### src/rtl/ex3_to_bcd_deser.sv
// -----------------------------------------------------------------------------
// ex3_to_bcd_deser
//   Receive-side Excess-3 deserializer. Accepts one 4-bit Excess-3 code per
//   valid/ready transfer (most significant digit first), decodes it to BCD
//   and packs NDIGITS digits into one word offered on a valid/ready output.
//   Illegal codes (0,1,2,D,E,F) are stored as 4'h0 and flagged per digit.
//
// Ports
//   clk        in   1            rising-edge clock
//   rst_n      in   1            asynchronous active-low reset
//   clr        in   1            synchronous abort, drops partial and held word
//   in_valid   in   1            in_code carries a digit this cycle
//   in_ready   out  1            block accepts a digit this cycle
//   in_code    in   4            Excess-3 digit, legal range 4'h3..4'hC
//   out_valid  out  1            out_bcd/out_err/out_bad hold a complete word
//   out_ready  in   1            consumer takes the word this cycle
//   out_bcd    out  4*NDIGITS    packed BCD, first digit in the MS nibble
//   out_err    out  1            OR of out_bad
//   out_bad    out  NDIGITS      per-digit illegal flag, MSB = first digit
//   digit_cnt  out  CW           digits collected in the current word
// -----------------------------------------------------------------------------
module ex3_to_bcd_deser #(
  parameter  int NDIGITS = 4,
  localparam int CW      = $clog2(NDIGITS + 1)
) (
  input  logic                   clk,
  input  logic                   rst_n,
  input  logic                   clr,
  input  logic                   in_valid,
  output logic                   in_ready,
  input  logic [3:0]             in_code,
  output logic                   out_valid,
  input  logic                   out_ready,
  output logic [4*NDIGITS-1:0]   out_bcd,
  output logic                   out_err,
  output logic [NDIGITS-1:0]     out_bad,
  output logic [CW-1:0]          digit_cnt
);

  localparam logic [0:0] COLLECT = 1'b0;
  localparam logic [0:0] HOLD    = 1'b1;

  logic [0:0]           state;
  logic                 accept;
  logic                 last_digit;
  logic                 code_bad;
  logic [3:0]           code_bcd;
  logic [4*NDIGITS-1:0] bcd_shift;
  logic [NDIGITS-1:0]   bad_shift;

  // Handshake: a held word blocks input unless it retires this same cycle,
  // and clr refuses any offered digit.
  assign in_ready   = !clr && ((state == COLLECT) || out_ready);
  assign out_valid  = (state == HOLD);
  assign accept     = in_valid && in_ready;
  assign last_digit = (digit_cnt == CW'(NDIGITS - 1));

  // Per-digit decode. Illegal codes collapse to zero so in_code never leaks
  // into the packed word.
  // NOTE: every always_comb output gets a default first, so no path can infer a latch.
  always_comb begin
    code_bad = 1'b1;
    code_bcd = 4'h0;
    if (in_code >= 4'h3 && in_code <= 4'hC) begin
      code_bad = 1'b0;
      code_bcd = in_code - 4'd3;
    end
  end

  // New digit enters at the LS end; earlier digits move toward the MS end.
  assign bcd_shift = {out_bcd[4*NDIGITS-5:0], code_bcd};
  assign bad_shift = {out_bad[NDIGITS-2:0], code_bad};

  // NOTE: the reset branch is sensitive to negedge rst_n, so reset takes effect without a clock.
  always_ff @(posedge clk or negedge rst_n) begin
    if (!rst_n) begin
      // NOTE: sequential state uses <= so every register samples pre-edge values.
      state     <= COLLECT;
      out_bcd   <= '0;
      out_bad   <= '0;
      out_err   <= 1'b0;
      digit_cnt <= '0;
    end else if (clr) begin
      state     <= COLLECT;
      out_bcd   <= '0;
      out_bad   <= '0;
      out_err   <= 1'b0;
      digit_cnt <= '0;
    end else begin
      case (state)
        COLLECT: begin
          if (accept) begin
            out_bcd <= bcd_shift;
            out_bad <= bad_shift;
            out_err <= |bad_shift;
            if (last_digit) begin
              state     <= HOLD;
              digit_cnt <= '0;
            end else begin
              digit_cnt <= digit_cnt + CW'(1);
            end
          end
        end
        HOLD: begin
          if (out_ready) begin
            state <= COLLECT;
            if (in_valid) begin
              // Word retires and the incoming digit starts the next one.
              out_bcd   <= {{(4*NDIGITS-4){1'b0}}, code_bcd};
              out_bad   <= {{(NDIGITS-1){1'b0}}, code_bad};
              out_err   <= code_bad;
              digit_cnt <= CW'(1);
            end else begin
              out_bcd   <= '0;
              out_bad   <= '0;
              out_err   <= 1'b0;
              digit_cnt <= '0;
            end
          end
        end
        default: begin
          state     <= COLLECT;
          digit_cnt <= '0;
        end
      endcase
    end
  end

endmodule
### config.mk
export PLATFORM = ihp-sg13g2
export DESIGN_NAME = ex3_to_bcd_deser
export DESIGN_NICKNAME = d
export VERILOG_FILES = /design/src/rtl/ex3_to_bcd_deser.sv
export SDC_FILE = /design/constraint.sdc
export NUM_CORES = 1
export LEC_CHECK = 0
export BUFFER_PORTS_ARGS = -buffer_cell sg13g2_buf_2
export CORE_MARGIN = 20
export CORE_UTILIZATION = 35
export CTS_CLUSTER_SIZE = 7
export DETAILED_ROUTE_END_ITERATION = 6
export GPL_ROUTABILITY_DRIVEN = 0
export SETUP_SLACK_MARGIN = 0.3
export SLEW_MARGIN = 0
export SYNTH_ARGS = -nofsm -noshare
export SYNTH_HDL_FRONTEND = slang
export SYNTH_SLANG_ARGS = --single-unit
### constraint.sdc
create_clock -name clk -period 1.1 [get_ports clk]
set_input_delay 0.055 -clock clk [delete_from_list [all_inputs] [get_ports clk]]
set_output_delay 0.055 -clock clk [all_outputs]
set_load 0.005 [all_outputs]
### ihp-sg13g2_excerpts/config.mk
# Excerpt of ihp-sg13g2/config.mk
# The design's config.mk overrides what is set with ?=.
export DONT_USE_CELLS += \
sg13g2_lgcp_1 \
sg13g2_sighold \
sg13g2_slgcp_1 \
sg13g2_dfrbp_2
export IO_PLACER_V ?= Metal2
export IO_PLACER_H ?= Metal3
export CORE_MARGIN ?= 17.5
export PLACE_DENSITY ?= 0.65
export MIN_ROUTING_LAYER    ?= Metal2
export MAX_ROUTING_LAYER    ?= Metal5
### ihp-sg13g2_excerpts/tech.lef
# Excerpt of ihp-sg13g2/lef/sg13g2_tech.lef
LAYER Metal2
  TYPE ROUTING ;
  DIRECTION VERTICAL ;
  PITCH 0.48 ;
  WIDTH 0.20 ;
END Metal2
LAYER Metal3
  TYPE ROUTING ;
  DIRECTION HORIZONTAL ;
  PITCH 0.42 ;
  WIDTH 0.20 ;
END Metal3
LAYER Metal4
  TYPE ROUTING ;
  DIRECTION VERTICAL ;
  PITCH 0.48 ;
  WIDTH 0.20 ;
END Metal4
LAYER Metal5
  TYPE ROUTING ;
  DIRECTION HORIZONTAL ;
  PITCH 0.42 ;
  WIDTH 0.20 ;
END Metal5
# Excerpt of ihp-sg13g2/lef/sg13g2_stdcell.lef
SITE CoreSite
  CLASS CORE ;
  SIZE 0.48 BY 3.78 ;
END CoreSite
### ihp-sg13g2_excerpts/setRC.tcl
# Excerpt of ihp-sg13g2/setRC.tcl
# kohm/um and pF/um, for estimates until the routed wires are extracted.
set_layer_rc -layer Metal2 -resistance 2.53519E-03 -capacitance 1.69121E-04
set_layer_rc -layer Metal3 -resistance 1.54329E-03 -capacitance 1.82832E-04
set_layer_rc -layer Metal4 -resistance 6.31424E-04 -capacitance 1.66454E-04
set_layer_rc -layer Metal5 -resistance 6.84051E-04 -capacitance 8.57431E-05
set_wire_rc -signal -resistance 2.07259E-03 -capacitance 1.73072E-04
set_wire_rc -clock -resistance 2.48603E-03 -capacitance 1.44812E-04
### ihp-sg13g2_excerpts/cells.lib
/* Parts of the Liberty data used for synthesis and timing (excerpt, values as in the source).
   Cells: for some kinds of gate, the type with the most total area after synthesis of run 1. It
   also covers part of the worst setup path after synthesis of run 1. Delay tables are given for
   some arcs of that path, cut to the rows and columns near its slews and loads. Where several
   tables fit an arc's edges, the slowest sets its delay; tables that set no delay on this path are
   left out. Other cells, attributes and tables are omitted. */
/* ihp-sg13g2/lib/sg13g2_stdcell_typ_1p20V_25C.lib */
library (sg13g2_stdcell_typ_1p20V_25C) {
  delay_model : table_lookup;
  capacitive_load_unit (1,pf);
  leakage_power_unit : "1pW";
  time_unit : "1ns";
  voltage_unit : "1V";
  input_threshold_pct_fall : 50;
  input_threshold_pct_rise : 50;
  nom_temperature : 25;
  nom_voltage : 1.2;
  output_threshold_pct_fall : 50;
  output_threshold_pct_rise : 50;
  slew_lower_threshold_pct_fall : 20;
  slew_lower_threshold_pct_rise : 20;
  slew_upper_threshold_pct_fall : 80;
  slew_upper_threshold_pct_rise : 80;
  operating_conditions (sg13g2_stdcell_typ_1p20V_25C) {
    process : 1;
    temperature : 25;
    voltage : 1.2;
  }
  lu_table_template (TIMING_DELAY_7x7ds1) {
    variable_1 : input_net_transition;
    variable_2 : total_output_net_capacitance;
  }
  cell (sg13g2_buf_8) {
    area : 23.5872;
    pin (X) {
      direction : "output";
      function : "A";
      max_capacitance : 2.4;
      timing () {
        related_pin : "A";
        timing_sense : positive_unate;
        timing_type : combinational;
        cell_rise (TIMING_DELAY_7x7ds1) {
          index_1 ("0.0186, 0.0966");
          index_2 ("0.001, 0.1872");
          values ( \
            "0.0558704, 0.128711", \
            "0.0936785, 0.167695" \
          );
        }
      }
    }
    pin (A) {
      direction : "input";
      capacitance : 0.00856578;
    }
  }
  cell (sg13g2_dfrbpq_1) {
    area : 48.9888;
    cell_leakage_power : 510.516;
    pin (Q) {
      direction : "output";
      function : "IQ";
      max_capacitance : 0.3;
      timing () {
        related_pin : "CLK";
        timing_sense : non_unate;
        timing_type : rising_edge;
        cell_rise (TIMING_DELAY_7x7ds1) {
          index_1 ("0.0186, 0.0966");
          index_2 ("0.001, 0.0234, 0.039");
          values ( \
            "0.156312, 0.221556, 0.264872", \
            "0.193883, 0.259702, 0.303134" \
          );
        }
      }
    }
    pin (CLK) {
      direction : "input";
      capacitance : 0.00276968;
    }
    pin (D) {
      direction : "input";
      capacitance : 0.00141962;
    }
    pin (RESET_B) {
      direction : "input";
      capacitance : 0.00508666;
    }
    ff (IQ,IQN) {
      clear : "RESET_B'";
      clocked_on : "CLK";
      next_state : "D";
    }
  }
  cell (sg13g2_nand2_1) {
    area : 7.2576;
    cell_leakage_power : 81.2456;
    pin (Y) {
      direction : "output";
      function : "!(A*B)";
      max_capacitance : 0.3;
    }
    pin (A) {
      direction : "input";
      capacitance : 0.00288593;
    }
    pin (B) {
      direction : "input";
      capacitance : 0.00297812;
    }
  }
  cell (sg13g2_nand2b_1) {
    area : 9.072;
    pin (Y) {
      direction : "output";
      function : "!(!A_N*B)";
      max_capacitance : 0.3;
      timing () {
        related_pin : "B";
        timing_sense : negative_unate;
        timing_type : combinational;
        cell_fall (TIMING_DELAY_7x7ds1) {
          index_1 ("0.0186, 0.0966, 0.174, 0.3294");
          index_2 ("0.001, 0.0234, 0.039");
          values ( \
            "0.0378554, 0.132506, 0.196462", \
            "0.0611691, 0.167966, 0.232847", \
            "0.0754259, 0.198831, 0.266945", \
            "0.0940075, 0.24977, 0.326231" \
          );
        }
      }
    }
    pin (A_N) {
      direction : "input";
      capacitance : 0.00224218;
    }
    pin (B) {
      direction : "input";
      capacitance : 0.00302537;
    }
  }
  cell (sg13g2_o21ai_1) {
    area : 9.072;
    cell_leakage_power : 126.64;
    pin (Y) {
      direction : "output";
      function : "!((A1+A2)*B1)";
      max_capacitance : 0.3;
      timing () {
        related_pin : "B1";
        timing_sense : negative_unate;
        timing_type : combinational;
        when : "(!A1 * A2)";
        cell_rise (TIMING_DELAY_7x7ds1) {
          index_1 ("0.0186, 0.0966, 0.174");
          index_2 ("0.001, 0.0234");
          values ( \
            "0.0262113, 0.103863", \
            "0.049992, 0.147256", \
            "0.0625123, 0.18345" \
          );
        }
      }
    }
    pin (A1) {
      direction : "input";
      capacitance : 0.00337155;
    }
    pin (A2) {
      direction : "input";
      capacitance : 0.0033406;
    }
    pin (B1) {
      direction : "input";
      capacitance : 0.00320963;
    }
  }
}
Cells and area after synthesis of run 1, for the excerpt's cell types

Cells by type:

| library cell     | number | total area (um^2) |
|---|---|---|
| dfrbpq_1         | 25     | 1224.7 |
| nand2_1          | 28     | 203.2 |
| o21ai_1          | 21     | 190.5 |
| buf_8            | 3      | 70.8 |
| nand2b_1         | 1      | 9.1 |
| other types (19) | 45     | 466.2 |
| total            | 123    | 2164.5 |

Slew, load and delay along the worst setup path after synthesis of run 1

OpenSTA, ideal clock, no wires.

Path type: reg-to-reg
Clock arrival at the launching flip-flop: 0.0000 ns

Arcs:

| library cell | arc      | transitions  | input slew (ns) | load (pF) | cell delay (ns) | arrival at the output (ns) |
|---|---|---|---|---|---|---|
| dfrbpq_1     | CLK to Q | rise to rise | 0.0000          | 0.0282    | 0.2259          | 0.2259 |
| nand2b_1     | B to Y   | rise to fall | 0.1225          | 0.0118    | 0.1200          | 0.3458 |
| a21oi_2      | A1 to Y  | fall to rise | 0.0897          | 0.0114    | 0.0975          | 0.4434 |
| buf_8        | A to X   | rise to rise | 0.0738          | 0.0421    | 0.0989          | 0.5423 |
| buf_8        | A to X   | rise to rise | 0.0365          | 0.0595    | 0.0875          | 0.6298 |
| nand2_2      | B to Y   | rise to fall | 0.0433          | 0.0031    | 0.0459          | 0.6757 |
| o21ai_1      | B1 to Y  | fall to rise | 0.0351          | 0.0014    | 0.0327          | 0.7084 |

Arrival: 0.7084 ns
Data required time: 0.9671 ns
Path slack: 0.2587 ns

==> reports/qor.yml, run 1 <==
yosys:
  syn_avg_cell_area_sq_um: 17.6
  ys_seq_elements: 25
  synthTopCellsByArea: "dfrbpq_1, nand2_1, o21ai_1"
  synth_top_area_share_pct: 56.6
  ys.flop_type: "dfrbpq_1"
  synthTopCellsByCount: "nand2_1, dfrbpq_1, o21ai_1"
  synthesis.nets: 132
  syn_area_sq_mm: 0.00216
  yosysUniqueCellTypes: 24
  synth_top_area_cell: "dfrbpq_1"
  syn_inst: 123
  ys_seq_area_share_pct: 56.6
  ys_warn_count: 1
  synth_most_common_cell: "nand2_1"
drt:
  detail-route-antenna-nets: 0
  wl_per_cell_um: 24.5
  avgViaCountPerCell: 5.63
  drt-initial-drc-count: 44
  drtPass1Iterations: 4
  drc_errors: 0
  drt_wl_total_um: 4520
  num_vias: 1035
setup_path:
  cp-start-kind: "register"
  required_ns: 1.16
  crit_fanout: 4
  startpoint: "out_valid"
  arrival_ns: 0.91
  r2r_end: "out_err"
  criticalPathCategory: "register to register"
  rrSetupSlack_ns: 0.26
  cp-end-kind: "register"
  worstSetupEndpoint: "out_err"
  ff2ff_path_depth: 6
  reg2reg_from: "out_valid"
sta:
  setup_violations: 0
  final_hold_viol_count: 0
  drv_slew: 0
  rsz0062_at_grt: "true"
  final.setup.tns_ns: 0
  fmax_ghz: 1.19
  clock-skew-final_ns: 0.00830
  fin_crit_ns: 0.842
  worst_pin_slew_ns: 0.221
  relSlewSlack_pct: 91.2
  timing.final.ws_setup_ns: 0.258
  drv_fanout: 0
  hold_ws_ns: 0.0413
  period_share_pct: 76.6
cts:
  numClockSinks: 25
  hold_buffers: 0
  cts.path.max_buffers: 2
  numCtsBuffers: 5
  cts_tree: "built"
  worstSkewPairLatency_ns: 0.20
  h-tree-depth: 2
  root_buffer: "buf_4"
  cts.clk_slew.worst_paths_ns: 0.05
die:
  rows: 20
  nWellTaps: 0
  initial_core_util_pct: 36.6
  die_y_um: 119
  die_area_sq_mm: 0.0141
  io_pins: 35
  die_w_um: 119
  fp.coreArea_sq_mm: 0.00591
global_routing:
  grt_max_degree: 9
  antenna_found_initial: 0
  grt_pass1_vias: 1054
  grt_pass1_wl_um: 7060
  grt_usage_pct: 4.59
  grt.overflow.total: 0
power:
  p_leak_uw: 0.206
  power_switching_share_pct: 16.4
  p_comb_share_pct: 9.5
  pwr-share-seq_pct: 70.1
  power_density_mw_per_mm2: 638
  clkPwrFrac_pct: 20.4
  switching_power_uw: 299
  ir_drop_v: 0.00488
  intPower_uw: 1530
finish:
  layout-drive-gt1-share_pct: 42.4
  final_cells: 184
  nNetsFinal: 192
  syn_to_final_growth_pct: 32.4
  n_fill_cell: 357
  antenna_cells: 0
status:
  status: "finished, final reports clean"
place:
  io_buffers: 34
  place_ws_ns: 0.139
  dp.cells: 164
  dp_hpwl_um: 3380
worst_hold_path:
  hold_path_class: "input pin to register"
flow_run:
  max_cap_viol_count: 0
[registers in the layout (all words and copies together) (netlist names)]
register,flops
out_bcd,16
out_bad,4
digit_cnt,3
out_err,1
out_valid,1
[repair_timing]
item,4_1_cts,5_1_grt
endpoints found under the setup margin,23,26
setup buffers,9,3
resized for setup,24,11
pin swaps,4,4
hold endpoints to repair,0,0
[worst min-delay path by stage]
stage,start,endpoint,slack (ns),depth (start not counted)
2_1_floorplan,clr,out_valid,0.11,1
6_report,clr,out_valid,0.04,2
4_1_cts,clr,digit_cnt[1],0.03,2
3_3_place_gp,clr,digit_cnt[1],0.23,2
3_5_place_dp,clr,digit_cnt[1],0.24,2
5_1_grt,clr,out_valid,0.04,2
[placed cells by master (no fill, tap or decap), types with 3 or more instances in the layout]
| cell | instances |
|---|---|
| inv_1 | 6 |
| nand2_2 | 17 |
| o21ai_1 | 21 |
| nor2_1 | 3 |
| buf_8 | 7 |
| buf_4 | 5 |
| nand3b_1 | 3 |
| buf_2 | 39 |
| dfrbpq_1 | 24 |
| a21oi_2 | 3 |
| nand2_1 | 21 |
| buf_1 | 11 |
[stage by stage]
stage | util, % | total power [uW] | area, sq um
2_1_floorplan | - | 1370 | 2190
3_3_place_gp | 42.1 | 1430 | 2490
3_5_place_dp | 42.1 | 1430 | 2490
4_1_cts | 47.2 | 1830 | 2790
5_1_grt | 48.5 | 1890 | 2870
6_report | 48.5 | 1830 | 2870
[worst max-delay path: stages (launching register included)]
cell      delay [ns]
dfrbpq_2        0.21
buf_1           0.08
nor2_2          0.12
buf_1           0.10
and2_1          0.09
a22oi_1         0.06
o21ai_1         0.04
[metal layers]
metal	up-vias	global-route usage, %	routed length, um
Metal3	12	6.65	1790
Metal1	558	-	-
Metal4	0	0	49
Metal2	465	12.5	2680
Metal5	-	0	0
[cell families (layout without fill, tap and decap cells)]
group / Yosys count / in the layout / synth area share, %
flops: 25 / 25 / 56.6
simple gates: 58 / 58 / 23.5
buf+inv: 8 / 69 / 4.86
xor+xnor: 2 / 2 / 1.34
mux: 1 / 1 / 0.838
compound gates: 29 / 29 / 12.9
[cell type report]
type	instances	area, sq um	share of cell area, %
Timing Repair Buffer	58	644	22.5
Clock buffer	5	72.6	2.53
Clock inverter	3	16.3	0.570
Sequential cell	25	1230	42.8
Multi-Input combinational cell	90	891	31.1
Inverter	3	16.3	0.570
[power by group through the flow]
stage / logic (uW) / registers (uW) / clock network [uW]
finish: 173 / 1280 / 373
global route: 189 / 1280 / 417
CTS: 164 / 1280 / 384
detailed placement: 135 / 1300 / 0
global placement: 131 / 1300 / 0
floorplan: 73.8 / 1300 / 0
Power figures use the tool's default switching activity.
==> run 2: changes to the inputs <==
clock period = 0.8 ns   (was 1.1 ns; I/O delays follow)
==> run 2 against run 1 <==
  * Via count rose by 3.5%
  * Worst hold slack lost 0.032 ns
  * Critical path type unchanged
  * Utilization is 2.7 points higher
  * Largest cell class unchanged
  * Sequential share of layout area fell by 1.2 points
  * The flow now finishes with violations (negative setup slack)
  * Critical endpoint is now out_bad[1]
  * Fmax fell by 1.3%
  * Global-route usage up 0.095 points
  * Non-clock buffer count increased by 17
==> reports/qor.yml, run 2 (synthesized netlist as in run 1, its figures left out) <==
status:
  status: "complete, but fails checks"
  violations: "negative setup slack"
setup_path:
  critPathMaxStageDelay_ns: 0.20
  reg2reg_from: "out_valid"
  arrival_ns: 0.92
  slowest_stage: "dfrbpq_2"
  r2r_end: "out_bad[1]"
  ff2ff_path_depth: 6
  startpoint: "out_valid"
  worst-path-buf-inv: 2
  cp_num_cells: 6
  cp-start-kind: "register"
  cp-end-kind: "register"
  criticalPathCategory: "register to register"
  crit_fanout: 7
  worstSetupEndpoint: "out_bad[1]"
  required_ns: 0.87
  rrSetupSlack_ns: -0.05
  path_cells: "nand2b_1 > a21oi_2 > buf_8 > buf_16 > nand2_2 > o21ai_1"
  cp_top_family: "buffers and inverters"
sta:
  timing.final.ws_setup_ns: -0.0531
  period_share_pct: 107
  final_hold_viol_count: 0
  setup_violations: 23
  relSlewSlack_pct: 92.0
  worst_pin_slew_ns: 0.201
  drv_slew: 0
  drv_fanout: 0
  rsz0062_at_grt: "true"
  fmax_ghz: 1.17
  clock-skew-final_ns: 0.00596
  fin_crit_ns: 0.853
  final.setup.tns_ns: -0.795
finish:
  largest_register_ffs: 16
  syn_to_final_growth_pct: 39.7
  final_area_sq_mm: 0.00302
  layout.cells.most_common_list: "buf_2, buf_1, o21ai_1"
  seqCellArea_sq_mm: 0.00126
  nNetsFinal: 209
  layout-drive-gt1-share_pct: 46.8
  antenna_cells: 0
  n_fill_cell: 357
  regMostFlops: "out_bcd"
  multi_input_area_sq_um: 871
  largestRegisters: "out_bcd: 16 flops, out_bad: 4 flops, digit_cnt: 3 flops"
  final_common_cell: "buf_2"
global_routing:
  grt_usage_pct: 4.68
  grt_pass1_wl_um: 7190
  grt_pass1_vias: 1123
  grt.overflow.total: 0
  antenna_found_initial: 0
  grt_max_degree: 9
cts:
  h-tree-depth: 2
  root_buffer: "buf_4"
  numCtsBuffers: 5
  worstSkewPairLatency_ns: 0.20
  numClockSinks: 25
  cts.path.max_buffers: 2
  cts_tree: "built"
  cts.clk_slew.worst_paths_ns: 0.05
place:
  place_ws_ns: -0.0140
  io_buffers: 34
  dp_hpwl_um: 3310
  dpl_cell_area_sq_mm: 0.00260
die:
  die_w_um: 119
  nWellTaps: 0
  rows: 20
  fp.coreArea_sq_mm: 0.00591
  die_area_sq_mm: 0.0141
  die_y_um: 119
  initial_core_util_pct: 36.6
  io_pins: 35
power:
  p_leak_uw: 0.199
  power_density_mw_per_mm2: 845
  p_total_uw: 2560
  ir_drop_v: 0.00553
drt:
  drt-initial-drc-count: 60
  wl_per_cell_um: 22.9
  num_vias: 1071
  drc_errors: 0
  drtPass1Iterations: 4
  drt_wl_total_um: 4590
  avgViaCountPerCell: 5.33
  detail-route-antenna-nets: 0
worst_hold_path:
  hold_path_class: "input pin to register"
flow_run:
  max_cap_viol_count: 0
run 2: per-layer routing:
layer,global-route usage [%],up-vias,wire (um)
Metal4,0,0,60
Metal2,13.1,469,2770
Metal3,6.53,18,1760
Metal1,-,584,-
Metal5,0,-,0
run 2: power by group:
part,internal (uW),switching (uW)
Combinational,137,121
Sequential,1750,21.7
Clock,243,287
run 2: final cells by class:
class,count,share of cell area [%]
flip-flops and latches,25,41.6
clock inverters,3,0.540
multi-input cells,90,28.8
repair buffers,75,26.2
inverters,3,0.540
clock buffers,5,2.40
run 2: what timing repair did:
item                                   in CTS  in global routing
pin swaps                                  10                  9
setup buffers                              19                  5
resized for setup                          24                 11
setup endpoints to repair                  51                 51
endpoints found under the hold margin       0                  0
hold buffers                                0                  0
run 2: worst min path at each step:
| stage | start | endpoint | slack (ns) | cells after the start |
|---|---|---|---|---|
| 2_1_floorplan | clr | out_valid | 0.09 | 1 |
| 3_3_place_gp | clr | digit_cnt[1] | 0.22 | 2 |
| 5_1_grt | clr | digit_cnt[1] | 0.008 | 2 |
| 6_report | clr | digit_cnt[1] | 0.009 | 2 |
| 3_5_place_dp | clr | digit_cnt[1] | 0.22 | 2 |
| 4_1_cts | clr | digit_cnt[1] | 0.005 | 2 |
run 2: stage by stage:
step / instances / hold WS [ns] / util, %
floorplan: 123 / 0.0927 / -
global placement: 169 / 0.216 / 44.0
detailed placement: 169 / 0.219 / 44.0
CTS: 196 / 0.00482 / 49.3
global route: 201 / 0.00751 / 51.1
finish: 201 / 0.00926 / 51.1
run 2: worst reg2reg max path: cells and delay by family (launching register included):
family	cells	stage delay (ns)
buffers and inverters	2	0.21
flip-flops	1	0.20
AND/OR/NAND/NOR	2	0.16
AO/OA/AOI/OAI	2	0.16
==> run 3: changes to the inputs <==
RECOVER_POWER = 25   (was unset)
==> run 3 against run 2 <==
  * The run still ends with negative setup slack unresolved
  * Combinational power about the same
  * Fmax is 0.53% lower
  * Clock-buffer cell count did not move
  * Worst setup slack worse by 0.0046 ns
  * Design area decreased by 0.12%
  * First-iteration DRC count down 10%
  * Clock power hardly changed
  * Final cell count is the same
  * Clock skew rose by 0.0015 ns
  * Sequential share of layout area hardly changed
  * Utilization is 0.061 points lower
  * Worst hold slack lost 0.0020 ns
==> reports/qor.yml, run 3 (synthesized netlist as in run 1, its figures left out) <==
finish:
  syn_to_final_growth_pct: 39.6
  fin_util_pct: 51.1
  largest_register_ffs: 16
  layout.cells.most_common_list: "buf_2, buf_1, o21ai_1"
  final_common_cell: "buf_2"
  antenna_cells: 0
  layout-drive-gt1-share_pct: 45.8
  final_area_sq_mm: 0.00302
  nNetsFinal: 209
  largestRegisters: "out_bcd: 16 flops, out_bad: 4 flops, digit_cnt: 3 flops"
  regMostFlops: "out_bcd"
setup_path:
  worst-path-buf-inv: 2
  crit_fanout: 7
  arrival_ns: 0.93
  path_cells: "nand2b_1 > a21oi_2 > buf_8 > buf_16 > nand2_2 > o21ai_1"
  critPathMaxStageDelay_ns: 0.21
  slowest_stage: "dfrbpq_2"
  cp-end-kind: "register"
  cp_top_family: "buffers and inverters"
  criticalPathCategory: "register to register"
  cp-start-kind: "register"
  required_ns: 0.87
sta:
  fin_crit_ns: 0.858
  fmax_ghz: 1.17
  rsz0062_at_grt: "true"
  period_share_pct: 107
  setup_violations: 23
  drv_fanout: 0
  drv_slew: 0
  final_hold_viol_count: 0
  timing.final.ws_setup_ns: -0.0576
  worst_pin_slew_ns: 0.223
  clock-skew-final_ns: 0.00744
  relSlewSlack_pct: 91.1
  hold_ws_ns: 0.00722
  final.setup.tns_ns: -0.913
power:
  ir_drop_v: 0.00552
  p_leak_uw: 0.198
  pwr-share-seq_pct: 69.2
  intPower_uw: 2130
  power_switching_share_pct: 16.8
  p_comb_share_pct: 10.1
  switching_power_uw: 431
  clkPwrFrac_pct: 20.7
  power_density_mw_per_mm2: 846
die:
  die_y_um: 119
  rows: 20
  io_pins: 35
  fp.coreArea_sq_mm: 0.00591
  initial_core_util_pct: 36.6
  die_w_um: 119
  die_area_sq_mm: 0.0141
  nWellTaps: 0
cts:
  hold_buffers: 0
  numClockSinks: 25
  cts_tree: "built"
  cts.clk_slew.worst_paths_ns: 0.05
  numCtsBuffers: 5
  cts.path.max_buffers: 2
  root_buffer: "buf_4"
  worstSkewPairLatency_ns: 0.20
  h-tree-depth: 2
global_routing:
  grt_pass1_vias: 1123
  grt_pass1_wl_um: 7190
  grt_max_degree: 9
  grt.overflow.total: 0
  antenna_found_initial: 0
  grt_usage_pct: 4.68
flow_run:
  max_cap_viol_count: 0
drt:
  drtPass1Iterations: 4
  num_vias: 1064
  drc_errors: 0
  wl_per_cell_um: 22.9
  avgViaCountPerCell: 5.29
  drt_wl_total_um: 4610
  drt-initial-drc-count: 54
  detail-route-antenna-nets: 0
place:
  place_ws_ns: -0.0140
  io_buffers: 34
  dp_hpwl_um: 3310
  dpl_cell_area_sq_mm: 0.00260
status:
  status: "complete, but fails checks"
  violations: "negative setup slack"
worst_hold_path:
  hold_path_class: "input pin to register"
## run 3: layout make-up
cell class	count	area, sq um
Timing Repair Buffer	75	787
Multi-Input combinational cell	90	871
Sequential cell	25	1260
Fill cell	358	2890
Clock buffer	5	72.6
Inverter	3	16.3
Clock inverter	3	16.3
## run 3: path summary, 6_finish.rpt
| check | from | end | slack (ns) | cells after the start |
|---|---|---|---|---|
| worst max-delay path | out_valid | out_bad[1] | -0.06 | 6 |
| worst min-delay path | clr | digit_cnt[1] | 0.007 | 2 |
| worst max register to register | out_valid | out_bad[1] | -0.06 | 6 |
| worst min register to register | out_bad[0] | out_bad[0] | 0.30 | 2 |
| max in group asynchronous | rst_n | out_bcd[14] | 0.32 | 2 |
| min in group asynchronous | rst_n | digit_cnt[1] | 0.19 | 1 |
## run 3: through the flow
step           instances  power, uW
6_report             201       2560
3_3_place_gp         169       1990
3_5_place_dp         169       1990
2_1_floorplan        123       1880
4_1_cts              196       2540
5_1_grt              201       2640
## run 3: timing repair
item                       in CTS  in global routing
setup endpoints to repair      51                 51
gates resized for setup        24                 11
pin swaps                      10                  9
setup buffers                  19                  5
## run 3: power groups by stage
stage	clock, uW	combinational [uW]	sequential (uW)
global placement	0	202	1790
finish	530	257	1770
detailed placement	0	206	1790
floorplan	0	102	1780
global route	587	279	1770
CTS	535	240	1770
## run 3: layer usage
layer	routed length (um)	share of wire, %	GRT usage [%]
Metal3	1770	39	6.53
Metal4	60	1.3	0
Metal5	0	0	0
Metal2	2770	60	13.1
